--- src/rtl/bus_transceiver_reg_if.sv ---
// Bus bundle for bus_transceiver_reg: control inputs plus both data ports.
//   oe_n, dir     : transfer enable (active low) and direction (1: A->B)
//   a_in, b_in    : data arriving from ports A and B
//   a_out, b_out  : data to drive onto ports A and B
//   a_oe, b_oe    : per-port drive enables for the pad ring
//   busy          : high while a direction reversal is being served
// Modports: master (bus controller/pads side), slave (transceiver side).
interface bus_transceiver_reg_if #(
  parameter int unsigned WIDTH = 8
);

  logic             oe_n;
  logic             dir;
  logic [WIDTH-1:0] a_in;
  logic [WIDTH-1:0] a_out;
  logic             a_oe;
  logic [WIDTH-1:0] b_in;
  logic [WIDTH-1:0] b_out;
  logic             b_oe;
  logic             busy;

  modport master (
    output oe_n,
    output dir,
    output a_in,
    output b_in,
    input  a_out,
    input  a_oe,
    input  b_out,
    input  b_oe,
    input  busy
  );

  modport slave (
    input  oe_n,
    input  dir,
    input  a_in,
    input  b_in,
    output a_out,
    output a_oe,
    output b_out,
    output b_oe,
    output busy
  );

endinterface

--- src/rtl/bus_transceiver_reg.sv ---
// Registered bidirectional bus transceiver ('245 successor) with
// break-before-make direction reversal. No internal tristates: each port has
// separate in/out/oe and the pad ring resolves the wires.
// Ports:
//   clk   : system clock, rising edge
//   rst_n : asynchronous active-low reset
//   bus   : bus_transceiver_reg_if.slave (oe_n, dir, a_in/a_out/a_oe,
//           b_in/b_out/b_oe, busy)
// Parameters:
//   WIDTH       : data width of ports A and B
//   TURN_CYCLES : dead cycles (both oe low) on a direction reversal, >= 1
// Build option:
//   XCVR_LATCH_EN defined   : a_out/b_out hold their last driven value when
//                             the matching oe drops.
//   XCVR_LATCH_EN undefined : a_out/b_out are 0 whenever their oe is 0.
module bus_transceiver_reg #(
  parameter int unsigned WIDTH       = 8,
  parameter int unsigned TURN_CYCLES = 1
) (
  input logic                   clk,
  input logic                   rst_n,
  bus_transceiver_reg_if.slave  bus
);

  localparam int unsigned CNT_W = (TURN_CYCLES > 1) ? $clog2(TURN_CYCLES) : 1;
  localparam logic [CNT_W-1:0] TURN_LOAD = CNT_W'(TURN_CYCLES - 1);

  typedef enum logic [1:0] {
    ST_OFF    = 2'd0,
    ST_DRV_AB = 2'd1,
    ST_DRV_BA = 2'd2,
    ST_TURN   = 2'd3
  } state_t;

  state_t           state_q, state_d;
  logic [CNT_W-1:0] cnt_q, cnt_d;
  logic             a_oe_q, a_oe_d;
  logic             b_oe_q, b_oe_d;
  logic             busy_q, busy_d;
  logic [WIDTH-1:0] a_out_q, a_out_d;
  logic [WIDTH-1:0] b_out_q, b_out_d;

  // State, counter and all outputs register together so every output is a flop.
  always_ff @(posedge clk or negedge rst_n) begin
    if (!rst_n) begin
      state_q <= ST_OFF;
      cnt_q   <= '0;
      a_oe_q  <= 1'b0;
      b_oe_q  <= 1'b0;
      busy_q  <= 1'b0;
      a_out_q <= '0;
      b_out_q <= '0;
    end else begin
      state_q <= state_d;
      cnt_q   <= cnt_d;
      a_oe_q  <= a_oe_d;
      b_oe_q  <= b_oe_d;
      busy_q  <= busy_d;
      a_out_q <= a_out_d;
      b_out_q <= b_out_d;
    end
  end

  // Next state and next outputs; outputs follow the state being entered.
  always_comb begin
    state_d = state_q;
    cnt_d   = cnt_q;
    a_oe_d  = 1'b0;
    b_oe_d  = 1'b0;
    busy_d  = 1'b0;
    a_out_d = '0;
    b_out_d = '0;

    unique case (state_q)
      ST_OFF: begin
        // Nothing is driving, so engaging needs no dead time.
        if (!bus.oe_n) begin
          state_d = bus.dir ? ST_DRV_AB : ST_DRV_BA;
        end
      end
      ST_DRV_AB: begin
        // Release wins over a simultaneous direction flip.
        if (bus.oe_n) begin
          state_d = ST_OFF;
        end else if (!bus.dir) begin
          state_d = ST_TURN;
          cnt_d   = TURN_LOAD;
        end
      end
      ST_DRV_BA: begin
        if (bus.oe_n) begin
          state_d = ST_OFF;
        end else if (bus.dir) begin
          state_d = ST_TURN;
          cnt_d   = TURN_LOAD;
        end
      end
      ST_TURN: begin
        // dir is only looked at on the exit edge; the dead time is always
        // served in full, even if dir ends up back where it started.
        if (bus.oe_n) begin
          state_d = ST_OFF;
        end else if (cnt_q != '0) begin
          cnt_d = cnt_q - CNT_W'(1);
        end else begin
          state_d = bus.dir ? ST_DRV_AB : ST_DRV_BA;
        end
      end
      default: begin
        state_d = ST_OFF;
      end
    endcase

    b_oe_d = (state_d == ST_DRV_AB);
    a_oe_d = (state_d == ST_DRV_BA);
    busy_d = (state_d == ST_TURN);

`ifdef XCVR_LATCH_EN
    a_out_d = a_oe_d ? bus.b_in : a_out_q;
    b_out_d = b_oe_d ? bus.a_in : b_out_q;
`else
    a_out_d = a_oe_d ? bus.b_in : '0;
    b_out_d = b_oe_d ? bus.a_in : '0;
`endif
  end

  assign bus.a_oe  = a_oe_q;
  assign bus.b_oe  = b_oe_q;
  assign bus.busy  = busy_q;
  assign bus.a_out = a_out_q;
  assign bus.b_out = b_out_q;

  // The two ports must never be driven in the same cycle.
  a_b_oe_exclusive: assert property (@(posedge clk) disable iff (!rst_n)
    !(a_oe_q && b_oe_q));

endmodule

--- src/flat_wrapper.sv ---
// flat-port wrapper written by rule: the top's interface ports become plain ports
module bus_transceiver_reg_flat 
#(
  parameter int unsigned WIDTH       = 8,
  parameter int unsigned TURN_CYCLES = 1
)
  (clk, rst_n, bus_oe_n, bus_dir, bus_a_in, bus_b_in, bus_a_out, bus_a_oe, bus_b_out, bus_b_oe, bus_busy);
  bus_transceiver_reg_if #(.WIDTH(WIDTH)) bus_i ();
  input logic clk;
  input logic rst_n;
  input wire logic [$bits(bus_i.oe_n)-1:0] bus_oe_n;
  input wire logic [$bits(bus_i.dir)-1:0] bus_dir;
  input wire logic [$bits(bus_i.a_in)-1:0] bus_a_in;
  input wire logic [$bits(bus_i.b_in)-1:0] bus_b_in;
  output wire logic [$bits(bus_i.a_out)-1:0] bus_a_out;
  output wire logic [$bits(bus_i.a_oe)-1:0] bus_a_oe;
  output wire logic [$bits(bus_i.b_out)-1:0] bus_b_out;
  output wire logic [$bits(bus_i.b_oe)-1:0] bus_b_oe;
  output wire logic [$bits(bus_i.busy)-1:0] bus_busy;
  assign bus_i.oe_n = bus_oe_n;
  assign bus_i.dir = bus_dir;
  assign bus_i.a_in = bus_a_in;
  assign bus_i.b_in = bus_b_in;
  assign bus_a_out = bus_i.a_out;
  assign bus_a_oe = bus_i.a_oe;
  assign bus_b_out = bus_i.b_out;
  assign bus_b_oe = bus_i.b_oe;
  assign bus_busy = bus_i.busy;
  bus_transceiver_reg #(.WIDTH(WIDTH), .TURN_CYCLES(TURN_CYCLES)) u_core (.clk(clk), .rst_n(rst_n), .bus(bus_i));
endmodule
--- config.mk ---
export PLATFORM = ihp-sg13g2
export DESIGN_NAME = bus_transceiver_reg_flat
export DESIGN_NICKNAME = d
export VERILOG_FILES = /design/src/rtl/bus_transceiver_reg_if.sv /design/src/rtl/bus_transceiver_reg.sv /design/src/flat_wrapper.sv
export SDC_FILE = /design/constraint.sdc
export NUM_CORES = 1
export LEC_CHECK = 0
export BUFFER_PORTS_ARGS = -buffer_cell sg13g2_buf_2
export CORE_AREA = 22 22 85 88
export DETAILED_ROUTE_END_ITERATION = 8
export DIE_AREA = 0 0 107 110
export SLEW_MARGIN = 25
export SYNTH_ARGS = -nofsm -noshare
export SYNTH_HDL_FRONTEND = slang
export SYNTH_SLANG_ARGS = --single-unit
--- constraint.sdc ---
create_clock -name clk -period 0.8 [get_ports clk]
set_input_delay 0.08 -clock clk [delete_from_list [all_inputs] [get_ports clk]]
set_output_delay 0.08 -clock clk [all_outputs]
set_load 0.05 [all_outputs]
==> results of run 1 <==
[power groups by stage]
stage               Sequential (W)  Clock [W]  Combinational (W)
floorplan                  0.00156          0          0.0000306
global placement           0.00149          0           0.000182
detailed placement         0.00149          0           0.000187
CTS                        0.00147   0.000361           0.000187
global route               0.00147   0.000398           0.000198
finish                     0.00147   0.000351           0.000183
[path summary, 6_finish.rpt]
check / endpoint / slack, ns / startpoint
setup / recovery: u_core.bus.a_out[3] / 0.09 / u_core.state_q[0]
hold / removal: u_core.bus.a_out[7] / 0.03 / bus_b_in[7]
setup reg to reg: u_core.bus.a_out[3] / 0.09 / u_core.state_q[0]
hold reg to reg: u_core.bus.busy / 0.33 / u_core.state_q[0]
max in group asynchronous: u_core.bus.b_oe / 0.48 / rst_n
min in group asynchronous: u_core.bus.a_out[7] / 0.12 / rst_n
[stage by stage]
| step | power, W | area, um2 | util | instances | hold WS (ns) |
|---|---|---|---|---|---|
| final | 0.002003 | 1744 | 0.4315 | 101 | 0.02990 |
| after global routing | 0.002063 | 1744 | 0.4315 | 101 | 0.01368 |
| after CTS | 0.002016 | 1742 | 0.4311 | 101 | 0.02273 |
| after detailed placement | 0.001680 | 1680 | 0.4158 | 93 | 0.2310 |
| after global placement | 0.001675 | 1680 | 0.4158 | 93 | 0.2304 |
| after floorplan | 0.001588 | 1288 | - | 49 | 0.1359 |
[kinds of logic (layout without fill, tap and decap cells)]
| kind of cell | Yosys count | count (layout) | synth area share |
|---|---|---|---|
| and+or+nand+nor | 26 | 26 | 0.1887 |
| buffers and inverters | 1 | 53 | 0.004225 |
| AOI/OAI and AO/OA | 1 | 1 | 0.008422 |
| DFF | 21 | 21 | 0.7986 |
[state kept, by name, summed over array words and instances (netlist names)]
register / flops
u_core.state_q: 2
u_core.bus.a_out: 8
u_core.bus.busy: 1
u_core.bus.a_oe: 1
u_core.bus.b_oe: 1
u_core.bus.b_out: 8
[final cells by class]
class | instances | area (um2) | area share
clock buffer | 5 | 45.36 | 0.02601
clock inverter | 3 | 16.33 | 0.009365
inverter | 1 | 5.443 | 0.003122
multi-input combinational | 27 | 254.0 | 0.1457
sequential | 21 | 1029 | 0.5900
timing repair buffer | 44 | 393.7 | 0.2258
[repair_timing]
item / 4_1_cts / 5_1_grt
endpoints found under the setup margin: 0 / 5
hold buffers: 0 / 0
resized for setup: 0 / 1
[cells in the final DEF (no fill, tap or decap)]
cell	count
buf_2	46
dfrbpq_1	21
and2_1	16
nor2_1	6
inv_1	4
buf_1	3
nor3_2	2
nor2b_1	1
nor2b_2	1
a22oi_1	1
[worst reg2reg max path, stage delays in order, from the launching register on]
cell      delay [ns]
dfrbpq_1        0.21
nor2b_1         0.10
nor3_2          0.08
buf_2           0.12
and2_1          0.09
[cells in the mapped netlist]
library cell / n
dfrbpq_1: 21
and2_1: 16
nor2_1: 6
nor3_2: 2
a22oi_1: 1
inv_1: 1
nor2b_1: 1
nor2b_2: 1
[layer usage]
metal	GRT usage	vias to the layer above
Metal3	0.05382	0
Metal4	0	0
Metal2	0.08047	184
Metal1	-	273
Metal5	0	-
==> flow_metrics.tcl, run 1 <==
set metrics [dict create \
    antenna_found_initial 0 \
    cp_cell_sequence "nor2b_1, nor3_2, buf_2, and2_1" \
    diodes 0 \
    firstDrtPassIters 2 \
    hp-class "primary input to flop" \
    worstHoldPathCells 2 \
    ys_seq_area_frac 0.7986 \
    drv_fanout 0 \
    synth_cells 49 \
    rows 17 \
    combPwrFrac 0.091 \
    grt_max_degree 9 \
    crit_required_ns 0.88 \
    grt_setup_unrepaired "false" \
    post-place-ws_ns 0.07058 \
    route.detailed.wl_per_inst_um 26.14 \
    grt_pass1_wl_mm 3.866 \
    ys_ff_latch 21 \
    dp_hpwl_mm 2.200 \
    numCtsBuffers 5 \
    io_buffers 38 \
    ios 39 \
    syn_nets 69 \
    finalSetupViolCount 0 \
    switching_power_w 0.0003379 \
    yosys.area.top_type "dfrbpq_1" \
    powerDensity_mw_per_mm2 1149 \
    htreeDepth 2 \
    die_w_um 107 \
    power.internal_w 0.001665 \
    yosysUniqueCellTypes 8 \
    cp.depth 4 \
    gr-total-overflow 0 \
    cp-end-kind "flop" \
    irDropWorstVdd_mv 2.686 \
    first_global_vias 489 \
    synth_top_area_frac 0.7986 \
    gp_congestion 0.4909 \
    final_nets 120 \
    synth_area_leaders "dfrbpq_1 (80%), and2_1 (11%), nor2_1 (3.4%)" \
    p_seq_frac 0.733 \
    setup_tns_ns 0 \
    die_h_um 110 \
    critPathMaxStageDelay_ns 0.21 \
    syn_to_final_growth_pct 35.35 \
    routedLengthmetal2_mm 1.419 \
    drt_iter0_markers 35 \
    worst_pin_slew_ns 0.1291 \
    drt-vias-per-instance 4.525 \
    r2r.worst_path.cells 4 \
    layout-drive-gt1-share 0.4851 \
    die_area_mm2 0.01177 \
    nWellTaps 0 \
    post-route-min-period_ns 0.7066 \
    cp_slowest_cell "dfrbpq_1" \
    wl_mm 2.640 \
    cts_buffer_depth 2 \
    start_util 0.3188 \
    syn_area_mm2 0.001288 \
    critPathArrivalTime_ns 0.78 \
    num_vias 457 \
    status "completed" \
    cp_max_fo 6 \
    drv_cap 0 \
    postCtsSetupBuffers 0 \
    leakage_nw 151.9 \
    postRouteAntennaNets 0 \
    metal4_length_um 0 \
    core_mm2 0.004041 \
    cts_tree "built" \
    metal3_length_mm 1.221 \
    drc 0 \
    top_layer_used "Metal3" \
    grt.total_usage 0.03289 \
    cts.sinks 21 \
    nFillCells 255 \
    clock_latency_ns 0.19 \
    path_class "flop to flop" \
    cp_top_family "simple AND/OR/NAND/NOR gates" \
    maxSlewViolCount 0 \
    hold_viol 0 \
    synth_warnings 1 \
    pwr-share-clk 0.175 \
    maxSlewHeadroom 0.9485 \
    avgSynthCellArea_um2 26.29 \
    path_buf_inv 1 \
    maxClockFrequency_ghz 1.415 \
    cts.clk_slew.worst_paths_ns 0.06 \
    startpoint_type "flop" \
    swShare 0.1687 \
    worst_slack_ns 0.09340 \
    finClkSkew_ns 0.003824 \
    cts_root_buf "buf_2" \
    post-route-period-util 0.8832 \
]
Note: power is estimated with default switching activity, not from simulation.
==> run 2: changes to the inputs <==
--- a/config.mk
+++ b/config.mk
@@ -6,9 +6,9 @@
 export NUM_CORES = 1
 export LEC_CHECK = 0
 export BUFFER_PORTS_ARGS = -buffer_cell sg13g2_buf_2
-export CORE_AREA = 22 22 85 88
+export CORE_AREA = 25 25 88 91
 export DETAILED_ROUTE_END_ITERATION = 8
-export DIE_AREA = 0 0 107 110
+export DIE_AREA = 0 0 113 116
 export SLEW_MARGIN = 25
 export SYNTH_ARGS = -nofsm -noshare
 export SYNTH_HDL_FRONTEND = slang
==> run 2 against run 1 <==
Net effect: highest routed layer unchanged; wire length rose by 3.1%; combinational power rose by 2%; sequential share of layout area fell by 0.32 points; core utilization rose by 0.65 points; largest cell class unchanged; cell count rose by 0.99%; critical path depth did not move.
==> flow_metrics.tcl, run 2 (same netlist as run 1, synthesis figures left out) <==
set metrics [dict create \
    status "completed" \
    cp_cell_sequence "nor2b_1, nor3_2, buf_2, and2_1" \
    final_common_cell "buf_2" \
    antenna_found_initial 0 \
    numCtsBuffers 5 \
    path_buf_inv 1 \
    regArea_mm2 0.001031 \
    post-route-min-period_ns 0.7566 \
    start_util 0.3213 \
    ios 39 \
    startpoint_type "flop" \
    crit_required_ns 0.87 \
    hold_buffers 0 \
    combPwrFrac 0.093 \
    nFillCells 264 \
    drv_cap 0 \
    pwr-share-clk 0.173 \
    critPathArrivalTime_ns 0.83 \
    maxSlewHeadroom 0.9505 \
    die_area_mm2 0.01311 \
    postRouteAntennaNets 0 \
    cts_buffer_depth 2 \
    clock_latency_ns 0.18 \
    syn_to_final_growth_pct 36.34 \
    route.detailed.wl_per_inst_um 26.70 \
    gp_congestion 0.5151 \
    worst_pin_slew_ns 0.1240 \
    power.internal_w 0.001669 \
    diodes 0 \
    leakage_nw 146.4 \
    drt-vias-per-instance 4.490 \
    numPlacedInstances 92 \
    cp_top_family "simple AND/OR/NAND/NOR gates" \
    cp_slowest_cell "dfrbpq_2" \
    gr-total-overflow 0 \
    post-route-period-util 0.9458 \
    wl_mm 2.723 \
    finClkSkew_ns 0.003499 \
    hp-class "primary input to flop" \
    cts_tree "built" \
    final_core_util 0.4380 \
    first_global_vias 475 \
    io_buffers 38 \
    grt_max_degree 9 \
    dp_hpwl_mm 2.209 \
    path_class "flop to flop" \
    maxSlewViolCount 0 \
    htreeDepth 2 \
    core_mm2 0.004010 \
    rows 17 \
    irDropWorstVdd_mv 5.519 \
    cts.clk_slew.worst_paths_ns 0.06 \
    switching_power_w 0.0003341 \
    cts.sinks 21 \
    p_seq_frac 0.734 \
    multi_input_area_um2 254.0 \
    cts_root_buf "buf_2" \
    p_total_w 0.002003 \
    num_vias 458 \
    hold_viol 0 \
    drc 0 \
    powerDensity_mw_per_mm2 1140 \
    layout-drive-gt1-share 0.5098 \
    finalSetupViolCount 0 \
    final_cell_mix "buf_2 (48), dfrbpq_1 (20), and2_1 (16)" \
    cp_max_fo 4 \
    maxClockFrequency_ghz 1.322 \
    cp-end-kind "flop" \
    final_cells 102 \
    final_nets 121 \
    grt.total_usage 0.02865 \
    nWellTaps 0 \
    die_h_um 116 \
    die_w_um 113 \
    firstDrtPassIters 2 \
    grt_pass1_wl_mm 3.708 \
    critPathMaxStageDelay_ns 0.20 \
    swShare 0.1668 \
    drv_fanout 0 \
    drt_iter0_markers 12 \
]
run 2: changes by cell type in the layout (fill, tap and decap cells not counted):
| cell | delta |
|---|---|
| buf_1 | -1 |
| dfrbpq_1 | -1 |
| buf_2 | +2 |
| dfrbpq_2 | +1 |
run 2: metrics by stage:
step           hold WS [ns]  setup TNS [ns]  setup slack [ns]  area, um2
2_1_floorplan        0.1359               0            0.1542       1288
3_3_place_gp         0.2321               0           0.04351       1675
3_5_place_dp         0.2313               0           0.03691       1675
4_1_cts             0.02849               0           0.01812       1736
5_1_grt             0.01443        -0.01025         -0.007965       1756
6_report            0.03556               0           0.04339       1756
run 2: worst register-to-register path, delay by kind of cell (launching register included):
kind,cells,stage delay [ns]
and+or+nand+nor,3,0.32
DFF,1,0.20
buffers and inverters,1,0.12
run 2: power by group through the flow:
stage | logic [W] | clock network [W] | registers [W]
floorplan | 0.0000306 | 0 | 0.00156
global placement | 0.000183 | 0 | 0.00149
detailed placement | 0.000186 | 0 | 0.00149
CTS | 0.000186 | 0.000359 | 0.00147
global route | 0.000200 | 0.000396 | 0.00147
finish | 0.000187 | 0.000346 | 0.00147
run 2: metal layers:
layer | GRT usage | vias up | wire length (um)
Metal5 | 0 | - | 0
Metal4 | 0 | 0 | 0
Metal3 | 0.03723 | 0 | 1020
Metal2 | 0.08193 | 184 | 1703
Metal1 | - | 274 | -
run 2: worst paths after layout:
path / from / to / slack (ns) / cells past startpoint
setup / recovery: u_core.state_q[0] / u_core.bus.a_out[4] / 0.04 / 4
hold / removal: bus_b_in[6] / u_core.bus.a_out[6] / 0.04 / 2
setup reg to reg: u_core.state_q[0] / u_core.bus.a_out[4] / 0.04 / 4
hold reg to reg: u_core.state_q[0] / u_core.bus.busy / 0.33 / 2
max in group asynchronous: rst_n / u_core.bus.b_out[0] / 0.47 / 2
min in group asynchronous: rst_n / u_core.bus.b_out[4] / 0.13 / 1
run 2: final cells by class:
type                            count  area share
Sequential cell                    21      0.5868
Timing Repair Buffer               45      0.2304
Multi-Input combinational cell     27      0.1446
Clock buffer                        5     0.02583
Clock inverter                      3    0.009298
Inverter                            1    0.003099
run 2: what timing repair did:
action / 4_1_cts / 5_1_grt
resized for setup: 0 / 3
setup endpoints to repair: 0 / 6
setup buffers: 0 / 2
